## src/rtl/judge_timing_ctrl.sv

```systemverilog
// Rhythm-game hit judge: classifies each note as PERFECT / NORMAL / MISS from the
// tick offset between note arrival and button press, holds the verdict and tracks combo.
module judge_timing_ctrl #(
    parameter int unsigned TICK_DIV   = 50000,
    parameter int unsigned PERFECT_TK = 30,
    parameter int unsigned NORMAL_TK  = 80,
    parameter int unsigned HOLD_TK    = 500
) (
    input  logic       clk,
    input  logic       rst,
    input  logic       i_note,
    input  logic       i_btn,
    output logic [1:0] o_judge,
    output logic       o_judge_pulse,
    output logic [7:0] o_combo
);

    localparam logic [15:0] TICK_LAST = 16'(TICK_DIV - 1);
    localparam logic [7:0]  PERF_L    = 8'(PERFECT_TK);
    localparam logic [7:0]  NORM_L    = 8'(NORMAL_TK);
    localparam logic [15:0] HOLD_L    = 16'(HOLD_TK);

    localparam logic [1:0] J_IDLE    = 2'b00;
    localparam logic [1:0] J_MISS    = 2'b01;
    localparam logic [1:0] J_NORMAL  = 2'b10;
    localparam logic [1:0] J_PERFECT = 2'b11;

    typedef enum logic {S_IDLE, S_WAIT} state_t;

    state_t      state_q, state_d;
    logic [15:0] presc_q, presc_d;
    logic        sync1_q, sync2_q, btn_dly_q;
    logic        armed_q, armed_d;
    logic [7:0]  p_age_q, p_age_d;
    logic [7:0]  n_age_q, n_age_d;
    logic [1:0]  judge_q, judge_d;
    logic        pulse_q, pulse_d;
    logic [7:0]  combo_q, combo_d;
    logic [15:0] hold_q, hold_d;
    logic        tick, press;
    logic        verdict_vld;
    logic [1:0]  verdict_code;

    assign tick    = (presc_q == TICK_LAST);
    assign presc_d = tick ? 16'd0 : presc_q + 16'd1;
    // Rising edge of the synchronized button level; a held button yields one press.
    assign press   = sync2_q & ~btn_dly_q;

    always_comb begin
        state_d      = state_q;
        n_age_d      = n_age_q;
        armed_d      = armed_q;
        p_age_d      = p_age_q;
        verdict_vld  = 1'b0;
        verdict_code = J_IDLE;
        if (armed_q && tick) begin
            if (p_age_q == NORM_L) armed_d = 1'b0;
            else                   p_age_d = p_age_q + 8'd1;
        end
        if (state_q == S_WAIT && tick) n_age_d = n_age_q + 8'd1;
        case (state_q)
            S_IDLE: begin
                if (i_note) begin
                    if (press) begin
                        verdict_vld  = 1'b1;
                        verdict_code = J_PERFECT;
                        armed_d      = 1'b0;
                    end else if (armed_q) begin
                        verdict_vld  = 1'b1;
                        verdict_code = (p_age_q <= PERF_L) ? J_PERFECT : J_NORMAL;
                        armed_d      = 1'b0;
                    end else begin
                        state_d = S_WAIT;
                        n_age_d = 8'd0;
                    end
                end else if (press) begin
                    armed_d = 1'b1;
                    p_age_d = 8'd0;
                end
            end
            S_WAIT: begin
                // A press always resolves the pending note; a simultaneous note starts fresh.
                if (press) begin
                    verdict_vld  = 1'b1;
                    verdict_code = (n_age_q <= PERF_L) ? J_PERFECT : J_NORMAL;
                    if (i_note) n_age_d = 8'd0;
                    else        state_d = S_IDLE;
                end else if (i_note) begin
                    verdict_vld  = 1'b1;
                    verdict_code = J_MISS;
                    n_age_d      = 8'd0;
                end else if (tick && n_age_q == NORM_L) begin
                    verdict_vld  = 1'b1;
                    verdict_code = J_MISS;
                    state_d      = S_IDLE;
                end
            end
            default: state_d = S_IDLE;
        endcase
    end

    always_comb begin
        judge_d = judge_q;
        combo_d = combo_q;
        hold_d  = hold_q;
        pulse_d = 1'b0;
        if (verdict_vld) begin
            judge_d = verdict_code;
            pulse_d = 1'b1;
            hold_d  = HOLD_L;
            if (verdict_code == J_MISS)  combo_d = 8'd0;
            else if (combo_q != 8'hFF)   combo_d = combo_q + 8'd1;
        end else if (tick && hold_q != 16'd0) begin
            hold_d = hold_q - 16'd1;
            if (hold_q == 16'd1) judge_d = J_IDLE;
        end
    end

    always_ff @(posedge clk or posedge rst) begin
        if (rst) begin
            state_q   <= S_IDLE;
            presc_q   <= 16'd0;
            sync1_q   <= 1'b0;
            sync2_q   <= 1'b0;
            btn_dly_q <= 1'b0;
            armed_q   <= 1'b0;
            p_age_q   <= 8'd0;
            n_age_q   <= 8'd0;
            judge_q   <= J_IDLE;
            pulse_q   <= 1'b0;
            combo_q   <= 8'd0;
            hold_q    <= 16'd0;
        end else begin
            state_q   <= state_d;
            presc_q   <= presc_d;
            sync1_q   <= i_btn;
            sync2_q   <= sync1_q;
            btn_dly_q <= sync2_q;
            armed_q   <= armed_d;
            p_age_q   <= p_age_d;
            n_age_q   <= n_age_d;
            judge_q   <= judge_d;
            pulse_q   <= pulse_d;
            combo_q   <= combo_d;
            hold_q    <= hold_d;
        end
    end

    assign o_judge       = judge_q;
    assign o_judge_pulse = pulse_q;
    assign o_combo       = combo_q;

endmodule

```

## config.mk

```make
export PLATFORM = ihp-sg13g2
export DESIGN_NAME = judge_timing_ctrl
export DESIGN_NICKNAME = d
export VERILOG_FILES = /design/src/rtl/judge_timing_ctrl.sv
export SDC_FILE = /design/constraint.sdc
export NUM_CORES = 1
export LEC_CHECK = 0
export ABC_CLOCK_PERIOD_IN_PS = 3800
export BUFFER_PORTS_ARGS = -buffer_cell sg13g2_buf_2
export CAP_MARGIN = 0
export CORE_ASPECT_RATIO = 1.2
export CORE_UTILIZATION = 64
export CTS_CLUSTER_DIAMETER = 30
export DETAILED_ROUTE_END_ITERATION = 16
export GPL_ROUTABILITY_DRIVEN = 1
export HOLD_SLACK_MARGIN = 0.15
export PLACE_DENSITY = 0.9
export SYNTH_ARGS = -nofsm -noshare
export SYNTH_HDL_FRONTEND = slang
export SYNTH_SLANG_ARGS = --single-unit
```

## constraint.sdc

```tcl
create_clock -name clk -period 3.8 [get_ports clk]
set_clock_uncertainty 0.15 [all_clocks]
set_input_delay 0.76 -clock clk [delete_from_list [all_inputs] [get_ports clk]]
set_output_delay 0.76 -clock clk [all_outputs]
set_load 0.05 [all_outputs]
```

==> results.ini, run 1 <==
[placed_design]
place_area_sq_um=6360
gp_congestion=0.462
io_buffers=14
dp_cells=397
hpwl_um=7100

[drt]
post-route-drc-count=0
wl_per_cell_um=23.6
vias_per_cell=6.82
routed_wl_um=9880
drtIter0Drc=308
final_antenna_net_count=0
drtPass1Iterations=4
vias=2856

[clock_tree]
cts_hold_buf=5
clkSinkCount=64
root_buffer=buf_4
clk_pin_slew_worst_paths_ns=0.03
cts_buffers=17
cts_tree=done
ctsLongestPathBuffers=2
insertion_delay_ns=0.34
cts_max_level=4
post-cts-setup-buffer-count=0
post_cts_resized=0

[timing]
fmax_mhz=490
finalHoldViolCount=0
fin_crit_sh_pct=53.7
fanout_violations=1
period_needed_ns=2.04
maxSlewViolCount=0
rsz0062_at_grt=no
tightestPinTransition_ns=0.596
relSlewSlack_pct=76.2
hold_slack_ns=0.149
setup_violations=0
tns_ns=0

[synthesis]
ys_seq_area_share_pct=50.5
syn-cell-area_sq_um=6210
synth_cell_type_count=28
ys.flop_type=dfrbpq_1
synth_top_area_cell=dfrbpq_1
avgSynthCellArea_sq_um=16.6
syn-num-nets=379
synthTopCellsByArea=dfrbpq_1 (50%), xnor2_1 (4.4%), nor2_1 (3.9%)
ys_ff_latch=64
synth_cells=375
synth-warning-count=1
netlist.area_leader.share_pct=50.5

[critical_path]
worstSetupEndpointType=flip-flop
crit_type=reg -> reg
cp-start-kind=flip-flop
crit_required_ns=3.85
startpoint=presc_q[2]
critPathMaxFanout=7
worst_ep_arrival_time_ns=2.09
rr_startpoint=presc_q[2]

[power]
p_switching_mw=0.332
power.density_nw_per_um2=243
p_total_mw=1.66
vdd_drop_max_uv=1990
clkPwrFrac_pct=30.1
combPwrFrac_pct=10.8
power_switching_share_pct=20.0
p_seq_share_pct=59.2
power.leakage_nw=204
p_int_mw=1.33

[floorplan]
row_count=28
die-area_sq_um=17900
core_sq_um=9450
nWellTaps=0
io_pins=15
die_h_um=143
die-width_um=125
initial_core_util_pct=65.8

[outcome]
status=finished with violations
violations=fanout limit

[cells_and_area]
final_area_sq_um=6830
nNetsFinal=425
n_fill_cell=417
area_delta_synth_final_pct=9.96
drive_gt1_share_pct=7.88
antenna_cells=0
stdcell_count=419

[global_routing]
antenna_found_initial=0
grt_max_degree=17
grt_util_all_layers_pct=8.29
grt_pass1_wl_um=16600
grt_remaining_overflow=0
first_global_vias=2785

[min_path]
hp-start=presc_q[13]
min_path_type=reg -> reg

[job]
drv_cap=0

[cell families (layout without fill, tap and decap cells)]
logic type	Yosys count	after routing	synth area share, %
AND/OR/NAND/NOR	194	194	30.2
flip-flops	64	64	50.5
AO/OA/AOI/OAI	49	49	7.56
buffers and inverters	38	82	4.44
XOR/XNOR	25	25	5.84
multiplexers	5	5	1.46
[cell usage after synthesis, types with 6 or more instances]
master	count
o21ai_1	24
and3_1	6
and4_1	9
nor4_1	16
nand2_1	25
xor2_1	6
nor3_1	13
inv_1	22
buf_1	10
and2_1	9
nand2b_1	6
or2_1	11
nor2_1	33
a21oi_1	16
nand4_1	21
dfrbpq_1	64
xnor2_1	19
or4_1	6
nand3_1	26
[routing by layer]
metal   global-route usage, %  wire [um]
Metal2                   23.1       5450
Metal3                   11.6       4010
Metal4                 0.0827        423
Metal5                      0          0
[per-stage QoR]
| stage | worst slack [ns] | util [%] |
|---|---|---|
| after CTS | 1.79 | 72.3 |
| after floorplan | 1.56 | - |
| final | 1.76 | 72.3 |
| after detailed placement | 1.78 | 67.3 |
| after global routing | 1.64 | 72.3 |
| after global placement | 1.81 | 67.3 |
[flip-flops by register name (all words and copies together), names as in the netlist, 2 cells and up]
signal	count
hold_q	16
o_judge	2
p_age_q	8
o_combo	8
presc_q	16
n_age_q	8
[critical path: stages, from the launching register on]
cell and delay (ns):
dfrbpq_1 0.21, and4_1 0.27, and2_1 0.18, buf_1 0.15, buf_1 0.17, nand4_1 0.19, buf_1 0.18, buf_1 0.17
a21o_1 0.14, a22oi_1 0.09
[final timing paths]
path                            endpoint  slack (ns)  cells after the start
setup / recovery              o_combo[6]        1.76                      9
hold / removal               presc_q[13]        0.15                      1
setup reg to reg              o_combo[6]        1.76                      9
hold reg to reg              presc_q[13]        0.15                      1
max in group asynchronous  o_judge_pulse        2.12                      5
min in group asynchronous     p_age_q[6]        0.60                      2
[power by group through the flow]
stage / Clock, mW / Combinational (mW) / Sequential [mW]
CTS: 0.508 / 0.180 / 0.984
detailed placement: 0 / 0.175 / 0.992
floorplan: 0 / 0.0825 / 1.03
finish: 0.500 / 0.179 / 0.984
global route: 0.538 / 0.193 / 0.989
global placement: 0 / 0.170 / 0.991
[layout make-up]
class                   count  area (sq um)  area share, %
flip-flops and latches     64          3140           45.9
multi-input cells         273          2800           41.0
clock buffers              17           392           5.74
repair buffers             43           383           5.60
inverters                  22           120           1.75
[placed cells by master, fill, tap and decap left out, drive strengths merged]
master / Yosys / final
or2: 11 / 11
buf: 16 / 55
or4: 6 / 6
nor3: 13 / 13
nor2: 33 / 33
dfrbpq: 64 / 64
nand4: 21 / 21
nand3b: 5 / 5
a21oi: 16 / 16
mux2: 5 / 5
o21ai: 24 / 24
a21o: 5 / 5
and4: 9 / 9
xnor2: 19 / 19
nand2b: 6 / 6
xor2: 6 / 6
and2: 9 / 9
dlygate4sd3: 0 / 5
nand2: 25 / 25
nor4: 18 / 18
nor2b: 3 / 3
inv: 22 / 22
or3: 3 / 3
and3: 6 / 6
nand3: 26 / 26
a22oi: 4 / 4
Power figures use the tool's default switching activity.
==> inputs of run 2 (changes only) <==
ABC_CLOCK_PERIOD_IN_PS = 2000   (was 3800)
CORE_UTILIZATION = 61   (was 64)
PLACE_DENSITY = 0.87   (was 0.9)
clock period = 2 ns   (was 3.8 ns; I/O delays follow)
==> run 2 against run 1 <==
  * The flow still finishes with violations (fanout limit)
  * First-iteration DRC count fell by 20%
  * Hold slack improved by 0.0035 ns
  * Via count rose by 1.4%
  * Count of clock-buffer cells in the layout did not move
  * Critical path depth fell by 2
  * Routed wire length rose by 1.6%
  * Critical path type unchanged
  * Largest power group unchanged
==> results.ini, run 2 (same netlist as run 1, synthesis figures left out) <==
[outcome]
status=finished with violations
violations=fanout limit

[critical_path]
worstSetupEndpointType=flip-flop
cp-start-kind=flip-flop
crit_required_ns=2.06
rr_startpoint=presc_q[9]
startpoint=presc_q[9]
crit_chain=nand4_1 > nor4_1 > buf_1 > nand4_1 > buf_1 > nand3_1 > mux2_1
cp_slowest_cell=nand4_1
cp.depth=7
crit_type=reg -> reg
r2r_end=hold_q[4]
reg2reg_slack_ns=0.26
cp_slowest_stage_delay_ns=0.37
crit_end=hold_q[4]
r2r_cells=7
critPathMaxFanout=8
worst_ep_arrival_time_ns=1.80
worstPathBufferInverterCount=2
path_delay_family=simple AND/OR/NAND/NOR gates

[drt]
drtPass1Iterations=4
dr_wl_metal3_um=3850
vias_per_cell=6.91
final_antenna_net_count=0
wl_per_cell_um=24.0
vias=2895
post-route-drc-count=0
metal2_length_um=5500
drtIter0Drc=246
routed_wl_um=10000
wl_metal4_um=647

[timing]
hold_slack_ns=0.153
tns_ns=0
period_needed_ns=1.74
rsz0062_at_grt=no
fmax_mhz=574
finalHoldViolCount=0
relSlewSlack_pct=85.3
fin_crit_sh_pct=87.0
finalWorstSetupSlack_ns=0.259
tightestPinTransition_ns=0.368
setup_violations=0
fanout_violations=1
maxSlewViolCount=0

[cells_and_area]
drive_gt1_share_pct=8.59
area_delta_synth_final_pct=9.75
reg.largest.list=hold_q x16, presc_q x16
antenna_cells=0
layout.cells.most_common=dfrbpq_1
n_fill_cell=438
most-common-layout-cells=dfrbpq_1 (64), nor2_1 (33), nand3_1 (26), nand2_1 (25), o21ai_1 (24)
nNetsFinal=425
postLayoutCoreUtil_pct=70.3
final_area_sq_um=6820

[job]
drv_cap=0

[global_routing]
grt_util_all_layers_pct=8.09
grt_pass1_wl_um=17100
grt_remaining_overflow=0
grt_max_degree=17
first_global_vias=2824
antenna_found_initial=0

[power]
power.leakage_nw=220
vdd_drop_max_uv=4490
power.density_nw_per_um2=461

[clock_tree]
clk_pin_slew_worst_paths_ns=0.03
insertion_delay_ns=0.33
cts_buffers=17
ctsLongestPathBuffers=2
clkSinkCount=64
root_buffer=buf_4
cts_max_level=4
cts_tree=done
post_cts_resized=0

[floorplan]
die_h_um=146
core_sq_um=9700
initial_core_util_pct=64.0
row_count=28
die-width_um=127
io_pins=15
die-area_sq_um=18500
nWellTaps=0

[placed_design]
post-place-ws_ns=0.292
place_area_sq_um=6380
io_buffers=14
hpwl_um=7570
gp_congestion=0.478

[min_path]
hp-start=presc_q[1]
min_path_type=reg -> reg

[run 2: cell count changes in the layout (fill, tap and decap cells not counted), sizes merged]
cell | before | now
dlygate4sd3 | 5 | 3
buf | 55 | 57
[run 2: final cells by class]
type	count	area, sq um	share of cell area [%]
clock buffer	17	392	5.75
inverter	22	120	1.76
multi-input combinational	273	2800	41.1
sequential	64	3140	46.0
timing repair buffer	43	370	5.43
[run 2: metal layers]
layer   share of wire (%)  vias to the layer above  GRT usage [%]
Metal1                  -                     1478              -
Metal2                 55                     1303           21.6
Metal3                 38                      111           11.4
Metal4                6.4                        3          0.473
Metal5               0.45                        -              0
[run 2: through the flow]
step	power, mW	instances
4_1_cts	3.17	419
2_1_floorplan	2.12	375
6_report	3.15	419
5_1_grt	3.25	419
3_5_place_dp	2.22	399
3_3_place_gp	2.21	399
[run 2: worst min-delay path by stage]
| stage | depth (start not counted) | slack (ns) | end |
|---|---|---|---|
| after floorplan | 0 | 0.03 | sync2_q |
| after global placement | 0 | 0.03 | sync2_q |
| after detailed placement | 0 | 0.03 | sync2_q |
| after CTS | 1 | 0.16 | presc_q[2] |
| after global routing | 1 | 0.18 | presc_q[0] |
| final | 1 | 0.15 | presc_q[1] |
[run 2: what timing repair did]
item | in CTS | in global routing
setup buffers | 0 | 0
hold endpoints to repair | 3 | 0
hold buffers | 3 | 0
[run 2: report_power, final]
part	internal [mW]	switching, mW	total [mW]
Combinational	0.108	0.230	0.337
Clock	0.601	0.334	0.935
Sequential	1.82	0.0578	1.87
==> inputs of run 3 (changes only) <==
PLACE_DENSITY = 0.8   (was 0.87)
==> run 3 against run 2 <==
  * The run still ends with fanout limit unresolved
  * Power is 0.11% lower
  * Die area stayed put
  * Final cell count stayed put
  * Sequential power hardly changed
  * Utilization is 0.11 points higher
  * Largest power group unchanged
==> results.ini, run 3 (same netlist as run 1, synthesis figures left out) <==
[timing]
fanout_violations=1
finalHoldViolCount=0
setup_violations=0
tightestPinTransition_ns=0.361
hold_slack_ns=0.148
tns_ns=0
relSlewSlack_pct=85.6
period_needed_ns=1.81
fin_crit_sh_pct=90.7
maxSlewViolCount=0
fmax_mhz=551
rsz0062_at_grt=no

[critical_path]
worst_ep_arrival_time_ns=1.86
crit_required_ns=2.05
crit_chain=nand4_1 > nor4_1 > buf_1 > nand4_1 > or4_1 > o21ai_1
path_delay_family=simple AND/OR/NAND/NOR gates
cp-start-kind=flip-flop
r2r_end=n_age_q[3]
rr_startpoint=presc_q[9]
cp_slowest_stage_delay_ns=0.36
reg2reg_slack_ns=0.19
crit_type=reg -> reg
r2r_cells=6
cpMostUsedCell=nand4_1
cp_slowest_cell=nand4_1
critPathMaxFanout=7
worstPathBufferInverterCount=1
worstSetupEndpointType=flip-flop

[min_path]
min_path_type=reg -> reg
holdPathEnd=presc_q[2]
min_path_cells=1
hp-start=presc_q[2]

[power]
p_switching_mw=0.618
clkPwrFrac_pct=29.9
power_switching_share_pct=19.7
p_int_mw=2.52
combPwrFrac_pct=10.6
p_seq_share_pct=59.4
vdd_drop_max_uv=5600
power.leakage_nw=224
power.density_nw_per_um2=460

[drt]
drtIter0Drc=277
wl_per_cell_um=22.9
wl_metal4_um=476
drtPass1Iterations=4
vias_per_cell=6.74
vias=2826
post-route-drc-count=0
dr_wl_metal3_um=4020
final_antenna_net_count=0
metal2_length_um=5090
routed_wl_um=9590

[outcome]
violations=fanout limit
status=finished with violations

[global_routing]
grt_max_degree=17
grt_pass1_wl_um=16800
antenna_found_initial=0
grt_remaining_overflow=0
grt_util_all_layers_pct=7.97
first_global_vias=2825

[floorplan]
die_h_um=146
initial_core_util_pct=64.0
die-area_sq_um=18500
row_count=28
core_sq_um=9700
nWellTaps=0
io_pins=15
die-width_um=127

[cells_and_area]
drive_gt1_share_pct=8.11
layout.cells.most_common=dfrbpq_1
n_fill_cell=430
area_delta_synth_final_pct=9.93
nNetsFinal=425
final_area_sq_um=6830
most-common-layout-cells=dfrbpq_1 (64), nor2_1 (33), nand3_1 (26), nand2_1 (25)
antenna_cells=0
reg.largest.list=hold_q x16, presc_q x16

[clock_tree]
cts_tree=done
cts_buffers=17
clkSinkCount=64
clk_pin_slew_worst_paths_ns=0.03
ctsLongestPathBuffers=2
post-cts-setup-buffer-count=0
insertion_delay_ns=0.34
root_buffer=buf_4
cts_max_level=4

[placed_design]
io_buffers=14
hpwl_um=7050
place_area_sq_um=6370
gp_congestion=0.445

[job]
drv_cap=0

run 3: cell count changes in the layout (fill, tap and decap cells not counted):
cell and change:
buf_4 +1, buf_2 -3, buf_1 +1, dlygate4sd3_1 +1
run 3: timing repair:
action                                 CTS  global route
setup endpoints to repair                0             0
gates resized for setup                  0             0
hold buffers                             4             0
endpoints found under the hold margin    4             0
run 3: layer usage:
metal | track usage (%) | share of wire (%) | up-vias
Metal1 | - | - | 1475
Metal2 | 20.8 | 53 | 1269
Metal3 | 12.0 | 42 | 82
Metal4 | 0 | 5.0 | 0
Metal5 | 0 | 0 | -
run 3: layout make-up:
class / instances / area, sq um / area share (%)
clock buffer: 17 / 392 / 5.74
inverter: 22 / 120 / 1.75
multi-input combinational: 273 / 2800 / 41.0
sequential: 64 / 3140 / 45.9
timing repair buffer: 43 / 381 / 5.58
run 3: power by group through the flow:
stage	combinational (mW)	clock (mW)	sequential [mW]
global route	0.365	1.03	1.88
CTS	0.336	0.963	1.87
floorplan	0.157	0	1.96
detailed placement	0.330	0	1.88
finish	0.334	0.941	1.87
global placement	0.327	0	1.88
run 3: per-stage QoR:
stage               instances  utilization (%)  setup WS [ns]  power (mW)
finish                    419             70.4          0.186        3.14
global placement          398             65.7          0.303        2.21
floorplan                 375                -          0.121        2.12
CTS                       419             70.4          0.220        3.17
detailed placement        398             65.7          0.221        2.21
global route              419             70.4       0.000130        3.27
run 3: worst max path at each step:
stage	start	cells after the start	endpoint	slack, ns
after detailed placement	presc_q[9]	6	n_age_q[3]	0.22
after global placement	presc_q[4]	7	hold_q[15]	0.30
final	presc_q[9]	6	n_age_q[3]	0.19
after global routing	presc_q[9]	6	n_age_q[4]	0.0001
after floorplan	rst	1	armed_q	0.12
after CTS	presc_q[9]	6	n_age_q[3]	0.22
